File: src/rtl/roi_apb_master.sv
// APB write initiator that pushes packed ROI coordinate pairs to the ROI slave.
// Optional ACCESS wait-state timeout is built when ROI_APB_TIMEOUT_EN is defined.
module roi_apb_master #(
  parameter int APB_DATA_WIDTH = 64,
  parameter int COORD_WIDTH    = 32,
  parameter int APB_ADDR_WIDTH = 12,
  parameter int TIMEOUT_CYCLES = 16
) (
  input  logic                      clk_i,
  input  logic                      arst_i,
  input  logic                      req_valid_i,
  output logic                      req_ready_o,
  input  logic [APB_ADDR_WIDTH-1:0] req_addr_i,
  input  logic [COORD_WIDTH-1:0]    req_xy_0_i,
  input  logic [COORD_WIDTH-1:0]    req_xy_1_i,
  output logic                      apb_psel_o,
  output logic                      apb_penable_o,
  output logic                      apb_pwrite_o,
  output logic [APB_ADDR_WIDTH-1:0] apb_paddr_o,
  output logic [APB_DATA_WIDTH-1:0] apb_pwdata_o,
  input  logic                      apb_pready_i,
  input  logic                      apb_pslverr_i,
  output logic                      done_o,
  output logic                      err_o
);

  typedef enum logic [1:0] {IDLE, SETUP, ACCESS} state_t;

  state_t                    state_q, state_d;
  logic                      ready_q, ready_d;
  logic                      psel_q, psel_d;
  logic                      penable_q, penable_d;
  logic                      done_q, done_d;
  logic                      err_q, err_d;
  logic [APB_ADDR_WIDTH-1:0] addr_q, addr_d;
  logic [APB_DATA_WIDTH-1:0] data_q, data_d;
  logic                      timeout;

  if (APB_DATA_WIDTH != 2 * COORD_WIDTH || TIMEOUT_CYCLES < 1) begin : g_bad_params
    $error("roi_apb_master: inconsistent parameters");
  end

`ifdef ROI_APB_TIMEOUT_EN
  localparam int CNT_W = $clog2(TIMEOUT_CYCLES + 1);

  logic [CNT_W-1:0] cnt_q, cnt_d;

  // Counts ACCESS wait states; cleared in SETUP so every transfer starts fresh.
  always_comb begin
    cnt_d = cnt_q;
    if (state_q == SETUP) begin
      cnt_d = '0;
    end else if (state_q == ACCESS && !apb_pready_i) begin
      cnt_d = cnt_q + CNT_W'(1);
    end
  end

  always_ff @(posedge clk_i or posedge arst_i) begin
    if (arst_i) begin
      cnt_q <= '0;
    end else begin
      cnt_q <= cnt_d;
    end
  end

  assign timeout = (state_q == ACCESS) && !apb_pready_i &&
                   (cnt_q == CNT_W'(TIMEOUT_CYCLES - 1));
`else
  assign timeout = 1'b0;
`endif

  // Next state and next values of every output register, so no input reaches an output combinationally.
  always_comb begin
    state_d   = state_q;
    ready_d   = ready_q;
    psel_d    = psel_q;
    penable_d = penable_q;
    done_d    = 1'b0;
    err_d     = 1'b0;
    addr_d    = addr_q;
    data_d    = data_q;
    case (state_q)
      IDLE: begin
        ready_d   = 1'b1;
        psel_d    = 1'b0;
        penable_d = 1'b0;
        if (req_valid_i) begin
          state_d   = SETUP;
          ready_d   = 1'b0;
          psel_d    = 1'b1;
          addr_d    = req_addr_i;
          data_d    = {req_xy_1_i, req_xy_0_i};
        end
      end
      SETUP: begin
        state_d   = ACCESS;
        ready_d   = 1'b0;
        psel_d    = 1'b1;
        penable_d = 1'b1;
      end
      ACCESS: begin
        if (apb_pready_i || timeout) begin
          state_d   = IDLE;
          ready_d   = 1'b1;
          psel_d    = 1'b0;
          penable_d = 1'b0;
          done_d    = 1'b1;
          err_d     = apb_pready_i ? apb_pslverr_i : 1'b1;
        end
      end
      default: begin
        state_d   = IDLE;
        ready_d   = 1'b1;
        psel_d    = 1'b0;
        penable_d = 1'b0;
      end
    endcase
  end

  always_ff @(posedge clk_i or posedge arst_i) begin
    if (arst_i) begin
      state_q   <= IDLE;
      ready_q   <= 1'b1;
      psel_q    <= 1'b0;
      penable_q <= 1'b0;
      done_q    <= 1'b0;
      err_q     <= 1'b0;
      addr_q    <= '0;
      data_q    <= '0;
    end else begin
      state_q   <= state_d;
      ready_q   <= ready_d;
      psel_q    <= psel_d;
      penable_q <= penable_d;
      done_q    <= done_d;
      err_q     <= err_d;
      addr_q    <= addr_d;
      data_q    <= data_d;
    end
  end

  assign req_ready_o   = ready_q;
  assign apb_psel_o    = psel_q;
  assign apb_penable_o = penable_q;
  assign apb_pwrite_o  = psel_q;
  assign apb_paddr_o   = addr_q;
  assign apb_pwdata_o  = data_q;
  assign done_o        = done_q;
  assign err_o         = err_q;

endmodule

File: config.mk
export PLATFORM = ihp-sg13g2
export DESIGN_NAME = roi_apb_master
export DESIGN_NICKNAME = d
export VERILOG_FILES = /design/src/rtl/roi_apb_master.sv
export SDC_FILE = /design/constraint.sdc
export NUM_CORES = 1
export LEC_CHECK = 0
export BUFFER_PORTS_ARGS = -buffer_cell sg13g2_buf_4
export CAP_MARGIN = 10
export CORE_MARGIN = 35
export CORE_UTILIZATION = 43
export DETAILED_ROUTE_END_ITERATION = 10
export PLACE_DENSITY = 0.88
export SLEW_MARGIN = 30
export SYNTH_ARGS = -nofsm -noshare
export SYNTH_HDL_FRONTEND = slang
export SYNTH_SLANG_ARGS = --single-unit
File: constraint.sdc
create_clock -name clk_i -period 2 [get_ports clk_i]
set_clock_uncertainty 0.1 [all_clocks]
set_input_delay 0.4 -clock clk_i [delete_from_list [all_inputs] [get_ports clk_i]]
set_output_delay 0.4 -clock clk_i [all_outputs]
set_load 0.005 [all_outputs]
# [Word level (Yosys, flattened, before mapping)]
# Index checks and enable logic that the tools add are counted.
[word_totals] ff_bits=83 elab_cells=29 inputBits=81 out_inout_bits=82
[op_classes] muxes=14 eq_ne=4 reduce_logical=3
[ops] operator="1-bit 2-to-1 mux" n=8
[ops] operator="1-bit case mux with 3 select lines" n=2
[ops] operator="2-bit case mux with 3 select lines" n=1
[ops] operator="2-bit 2-to-1 mux" n=2
[ops] operator="2-bit != test (second input constant)" n=2
[ops] operator="2-bit AND reduction" n=2
[ops] operator="2-bit by 1-bit == test with 1-bit output (second input constant)" n=1
[ops] operator="2-bit == test (second input constant)" n=1
[ops] operator="2-bit zero test" n=1
[ops] operator="1-bit case mux with 2 select lines" n=1

# [Depth between registers and ports, before layout]
# Gate-level depths: netlist of run 1.
[logic_depth] word_depth=3 mapped_depth=6 depth_no_buf=3

# [Least setup slack after synthesis of run 1]
# OpenSTA, ideal clock, no wires.
[synth_timing] path_kind="input port to flip-flop" from="input port req_valid_i" to="register data_q[28] (netlist: apb_pwdata_o[28])" setup_ps=118 arrival_time_ps=866 path_buffers=3 path_slack_ps=916 cell_stages=5 t_required_ps=1782 cell_sequence="nand3b_1 > buf_4 > buf_8 > buf_8 > mux2_1"
[synth_between] elab_chain_len=1
[synth_rtl] element="start: declaration" line_no="11" rtl="input logic req_valid_i,"
[synth_rtl] element="2-bit AND reduction (no source line)"
[synth_rtl] element="end signal: assignment" line_no="138" rtl="data_q <= data_d;"
[synth_rtl] element="end: declaration" line_no="36" rtl="logic [APB_DATA_WIDTH-1:0] data_q, data_d;"
# Every way passes these cells.
# A chain may end at the register's enable or synchronous reset.

# [Worst setup path after layout of run 1]
[layout_timing] from="register state_q[1]" to="register addr_q[2] (netlist: apb_paddr_o[2])"
[layout_between] elab_chain_len=2
[layout_rtl] element="start: declaration" line_no="29" rtl="state_t state_q, state_d;"
[layout_rtl] element="start signal: assignment" line_no="131" rtl="state_q <= state_d;"
[layout_rtl] element="2-bit zero test" line_no="82" rtl="case (state_q)"
[layout_rtl] element="2-bit AND reduction (no source line)"
[layout_rtl] element="end signal: assignment" line_no="137" rtl="addr_q <= addr_d;"
[layout_rtl] element="end: declaration" line_no="35" rtl="logic [APB_ADDR_WIDTH-1:0] addr_q, addr_d;"
# Every way passes these cells.

==> out/summary.txt, run 1 <==
Largest net degree at the start of global routing = 17
Worst Hold Path Cells = 2
Worst Path Max Fanout = 8
Max cap viols = 0
Commonest non-fill, non-tap cells in the layout = 163 x buf_4, 83 x dfrbpq_1, 76 x mux2_1
Fillers = 553
Hold path startpoint = apb_pslverr_i
Reg-to-reg setup timing slack = 690 ps
Top cell type's share of synthesized area = 70.4%
First-pass DRT Iterations = 4
Top-Level Pins = 163
All-Layer GR Usage = 5.98%
Synthesis Warnings = 1
Starting Density = 45.5%
Final Util = 68.0%
FF+latch count, synth = 83
Fin. max-slew vios = 0
Area grow syn2layout = 49.4%
Outcome = finished, violations left
Hold Crit Class = input pin to flop
Number of global-route vias before repair = 2375
Nets = 467
Post-synthesis cell count = 187
WL final = 15.5 mm
Fin. Hold Viols = 0
Ratio of cells with drive above 1 in the final layout = 46.3%
Required time of the critical path = 2110 ps
Mean Syn Cell Area = 30.9 um^2
Failing checks = max-fanout violations
Vias = 2094
Worst hold slack = 120 ps
Maximum clock path buffer count = 2
Cells on worst reg2reg path = 4
RSZ-0062 raised after global routing = no
Dpl hpwl = 13.6 mm
GPL Wtd Cong = 0.592
Multi-input logic area = 1510 um^2
Tapcells = 0
Clk pin slew, worst setup/hold paths = 30 ps
Design Area, Final = 8620 um^2
Commonest non-fill, non-tap cell in the layout = buf_4
Antenna cells = 0
Via-to-Cell Ratio = 5.27
Synth area leaders = dfrbpq_1 70%, mux2_1 24%, buf_8 1.6%
Clk root buf = buf_4
Worst-Skew Late Latency = 320 ps
Relative slew margins = 89.1%
Worst hold endpoint = err_o
Crit path DAT = 1420 ps
Peak supply drop = 11000 uV
Routed WL per cell = 39.1 um
TritonCTS clock tree = done
First-iteration detailed-routing DRC count = 94
Fin crit period = 1310 ps
Remaining Overflow, GRT = 0
Startpoint Class = flop
Tcrit/Tclk final = 65.7%
Vert. Die Dim = 186 um
Yosys cell types = 16
Post-CTS Hold Buffers = 0
Syn Nets = 268
Crit path max-delay cell type = nand3b_1
Critical path, cell by cell = nand3b_1 -> buf_2 -> buf_1 -> mux2_1
Die ar. = 34500 um^2
Reg area = 4070 um^2
P_leak = 340 nW
Die width = 186 um
Post-synthesis sequential area ratio = 70.4%
Reg2reg start = state_q[1]
Initial antenna violation count = 0
First-pass GRT wire length = 21.2 mm
Drt drc = 0
Num CTS Buffers = 17
Pwr Density = 775 nW/um^2
Crit Path Class = flop to flop
Row count = 29
Slowest cell delay on critical path = 290 ps
R2R Path End = apb_paddr_o[2]
CTS resizes = 0
Worst Tran Pin Value = 273 ps
Design Power = 0.00668 W
Fmax = 761 MHz
Dpl cell area = 8160 um^2
Setup_tns = 0 ps
Core region area = 12700 um^2
Clock Sinks = 83
Post-Synthesis Cell Area = 5770 um^2
Cell taking the most area after synthesis = dfrbpq_1
Setup Viol. Count Final = 0
Antenna-violating nets left = 0
Max-fanout violation count = 1
H-tree Lvls = 4
Post-CTS Setup Inserts = 0
Endpoint type of the worst setup path = flop
Port Buffers = 162
==> state kept, by name, summed over array words and instances (netlist names) <==
name           cells
err_o              1
apb_paddr_o       12
apb_psel_o         1
apb_penable_o      1
done_o             1
state_q            2
apb_pwdata_o      64
req_ready_o        1
==> stage by stage <==
| step | std cells | worst slack [ps] |
|---|---|---|
| global placement | 367 | 522 |
| floorplan | 187 | 569 |
| detailed placement | 367 | 476 |
| finish | 397 | 686 |
| CTS | 397 | 664 |
| global route | 397 | 589 |
==> critical path: cells and delay by family, from the launching register on <==
kind	cells	cell delay, ps
buffers and inverters	2	400
DFF	1	230
muxes	1	180
and+or+nand+nor	1	290
==> cell families after synthesis <==
kind of cell           share of synthesized area (%)
buffers and inverters                           3.43
AND/OR/NAND/NOR                                 1.60
multiplexers                                    23.9
flip-flops                                      70.4
AO/OA/AOI/OAI                                  0.629
==> per-layer routing <==
metal / routed length (um) / up-vias / global-route usage, %
Metal1: - / 1138 / -
Metal2: 8340 / 946 / 14.5
Metal3: 7020 / 10 / 9.74
Metal4: 145 / 0 / 0.205
Metal5: 0 / - / 0
==> how the worst max path moves through the flow <==
stage,from,end,slack (ps),depth (start not counted)
floorplan,arst_i,apb_paddr_o[0],570,1
global placement,req_valid_i,apb_pwdata_o[34],520,5
detailed placement,req_valid_i,apb_pwdata_o[59],480,5
CTS,state_q[1],apb_pwdata_o[36],660,4
global route,state_q[1],apb_pwdata_o[36],590,4
finish,state_q[1],apb_paddr_o[2],690,4
==> Yosys cell counts <==
library cell / number
dfrbpq_1: 83
and2_1: 2
inv_2: 1
buf_8: 4
nand2b_1: 1
nor2b_1: 1
inv_1: 3
nor2_1: 1
a21oi_1: 2
o21ai_1: 2
mux2_1: 76
buf_1: 1
buf_4: 5
nand3b_1: 2
nor3_1: 1
nand2_1: 2
==> layout make-up <==
class | instances | area share [%]
Inverter | 4 | 0.295
Clock inverter | 13 | 0.821
Sequential cell | 83 | 47.2
Multi-Input combinational cell | 90 | 17.5
Clock buffer | 17 | 4.55
Timing Repair Buffer | 190 | 29.7
==> report_power, final <==
group,internal (W),switching [W],total [W]
logic,0.00136,0.000609,0.00197
clock network,0.000621,0.000426,0.00105
registers,0.00335,0.000316,0.00367
Power figures use the tool's default switching activity.
==> inputs of run 2 (changes only) <==
Settings changed: ABC_AREA set to 1, CORE_UTILIZATION 43 to 48, PLACE_DENSITY 0.88 to 0.91.
Clock period 2 ns to 1.3 ns, I/O delays scaled along.
==> run 2 against run 1 <==
Net effect:
- the run still ends with max-fanout violations unresolved
- first-iteration DRC count increased by 99%
- maximum frequency increased by 7.0%
- die area decreased by 2.3%
- final cell count increased by 59%
- global-route usage increased by 2.0 points
- via count increased by 68%
- count of clock-buffer cells in the layout unchanged
- highest routed layer is now Metal5
==> out/summary.txt, run 2 <==
Crit Path Class = flop to flop
Fin. Hold Viols = 0 (unchanged)
Remaining Overflow, GRT = 0 (unchanged)
Clk pin slew, worst setup/hold paths = 40 ps (about the same)
Tapcells = 0 (unchanged)
First-pass DRT Iterations = 4 (unchanged)
Die width = 184 um (-1.2%)
Synthesis Warnings = 1 (unchanged)
Routed WL per cell = 33.9 um (-13%)
Post-synthesis sequential area ratio = 65.5% (-4.9 points)
Vert. Die Dim = 184 um (-1.2%)
Peak supply drop = 20500 uV (+86%)
Top-Level Pins = 163 (unchanged)
Hold Crit Class = input pin to flop
Required time of the critical path = 1410 ps (-700 ps)
Area grow syn2layout = 63.2%
Synth area leaders = dfrbpq_1 66%, nand2_1 19%, nand3_1 12%
FF+latch count, synth = 83 (unchanged)
Num CTS Buffers = 17 (unchanged)
P_leak = 254 nW (-25%)
WL final = 21.4 mm (+38%)
RSZ-0062 raised after global routing = no
Fmax = 814 MHz (+7.0%)
H-tree Lvls = 4 (unchanged)
Setup_tns = 0 ps (unchanged)
Antenna-violating nets left = 0 (unchanged)
Post-CTS Setup Inserts = 0 (unchanged)
Dpl cells = 548 (+49%)
Clock Sinks = 83 (unchanged)
Vias = 3511 (+68%)
Post-synthesis cell count = 357 (+91%)
First-iteration detailed-routing DRC count = 187 (+99%)
Top cell type's share of synthesized area = 65.5% (-4.9 points)
Max FFs per register = 64 (unchanged)
GPL Wtd Cong = 0.613 (+3.5%)
DR WL Metal3 = 9.59 mm (+37%)
Dpl ws = 123 ps (-353 ps)
Antenna cells = 0 (unchanged)
Ratio of cells with drive above 1 in the final layout = 30.6% (-16 points)
Post-Synthesis Cell Area = 6210 um^2 (+7.5%)
WL Metal2 = 11.2 mm (+34%)
Nets = 701 (+50%)
Fin. max-slew vios = 0 (unchanged)
Cell taking the most area after synthesis = dfrbpq_1
Dpl cell area = 8800 um^2 (+7.9%)
Syn Nets = 438 (+63%)
Max-fanout violation count = 1 (unchanged)
Mean Syn Cell Area = 17.4 um^2 (-44%)
Largest net degree at the start of global routing = 17 (unchanged)
Outcome = finished, violations left
Core region area = 12400 um^2 (-2.1%)
Max cap viols = 0 (unchanged)
Setup Viol. Count Final = 0 (unchanged)
Post-route worst setup slack = 71.9 ps (-614 ps)
Yosys cell types = 11 (-5)
Row count = 29 (unchanged)
Clk root buf = buf_4
Count leader, synth = nand2_1
Endpoint type of the worst setup path = flop
Worst-Skew Late Latency = 330 ps (about the same)
Post-Layout Cell Count = 631 (+59%)
Post-CTS Hold Buffers = 42 (+42)
Via-to-Cell Ratio = 5.56 (+5.5%)
First-pass GRT wire length = 29.2 mm (+38%)
Metal4 WL = 577 um (+300%)
Port Buffers = 162 (unchanged)
Worst Path Max Fanout = 5 (-3)
Failing checks = max-fanout violations
Number of global-route vias before repair = 3560 (+50%)
Prevailing post-synth register cell = dfrbpq_1
Worst Tran Pin Value = 218 ps (-54.8 ps)
Startpoint Class = flop
Commonest non-fill, non-tap cell in the layout = buf_4
Tcrit/Tclk final = 94.5% (+29 points)
TritonCTS clock tree = done
Drt drc = 0 (unchanged)
CTS resizes = 0 (unchanged)
Initial antenna violation count = 0 (unchanged)
Dpl hpwl = 16.1 mm (+18%)
Maximum clock path buffer count = 2 (unchanged)
Starting Density = 50.0% (+4.5 points)
All-Layer GR Usage = 7.98% (+2.0 points)
Pwr Density = 1030 nW/um^2 (+33%)
Die ar. = 33700 um^2 (-2.3%)
Commonest non-fill, non-tap cells in the layout = 163 x buf_4, 159 x nand2_1, 83 x dfrbpq_1
Crit path DAT = 1340 ps (-80 ps)
Fin crit period = 1230 ps (-85.7 ps)
Synth cell count leaders = 159 x nand2_1, 83 x dfrbpq_1, 79 x nand3_1
Design Area, Final = 10100 um^2 (+17%)
Relative slew margins = 91.3% (+2.2 points)
## run 2: cell count changes in the layout (fill, tap and decap cells not counted), moves of 2 or more
cell           previous run  this run
inv_1                    15        17
nand2_1                   2       159
and2_1                    2         0
mux2_1                   76         0
buf_2                     3        11
nand3_1                   0        79
nand3b_1                  2         0
dlygate4sd3_1             0        53
buf_1                    25        43
a21oi_1                   2         0
## run 2: where the power goes
group | switching (W) | total [W] | internal, W
Combinational | 0.00153 | 0.00326 | 0.00173
Sequential | 0.000485 | 0.00557 | 0.00508
Clock | 0.000689 | 0.00165 | 0.000958
Total | 0.00270 | 0.0105 | 0.00778
## run 2: metrics by stage
step	power, W	hold slack (ps)	util (%)
after detailed placement	0.00869	182	70.9
after floorplan	0.00644	173	-
after CTS	0.0104	0.335	80.1
final	0.0105	5.83	81.6
after global routing	0.0110	-8.93	81.6
after global placement	0.00853	178	70.8
## run 2: cells by family (layout without fill, tap and decap cells)
logic type	Yosys count	in the layout	synth area share, %
flops	83	83	65.5
compound gates	1	1	0.146
simple gates	242	242	30.8
buf+inv	31	305	3.54
## run 2: layout make-up
| class | instances | area [um^2] |
|---|---|---|
| Clock inverter | 13 | 70.8 |
| Fill cell | 434 | 2290 |
| Inverter | 5 | 29.0 |
| Timing Repair Buffer | 270 | 3650 |
| Clock buffer | 17 | 392 |
| Multi-Input combinational cell | 243 | 1920 |
| Sequential cell | 83 | 4070 |
## run 2: layer usage
layer   vias up  share of wire [%]  GRT usage, %
Metal5        -              0.019             0
Metal4        2                2.7         0.142
Metal3      101                 45          13.0
Metal2     1655                 52          19.4
Metal1     1753                  -             -
## run 2: worst paths after layout
path,cells after the start,end,start,slack [ps]
min reg2reg,2,apb_pwdata_o[36],apb_pwdata_o[36],190
min,3,apb_pwdata_o[9],req_xy_0_i[9],6
max reg2reg,4,err_o,state_q[1],70
max in group asynchronous,4,apb_paddr_o[7],arst_i,650
max,4,err_o,state_q[1],70
min in group asynchronous,2,apb_pwdata_o[20],arst_i,80
## run 2: worst max-delay path, cell delays in order, from the launching register on
cell	delay (ps)
dfrbpq_1	200
inv_1	70
nor2_1	170
and3_1	170
dlygate4sd3_1	390
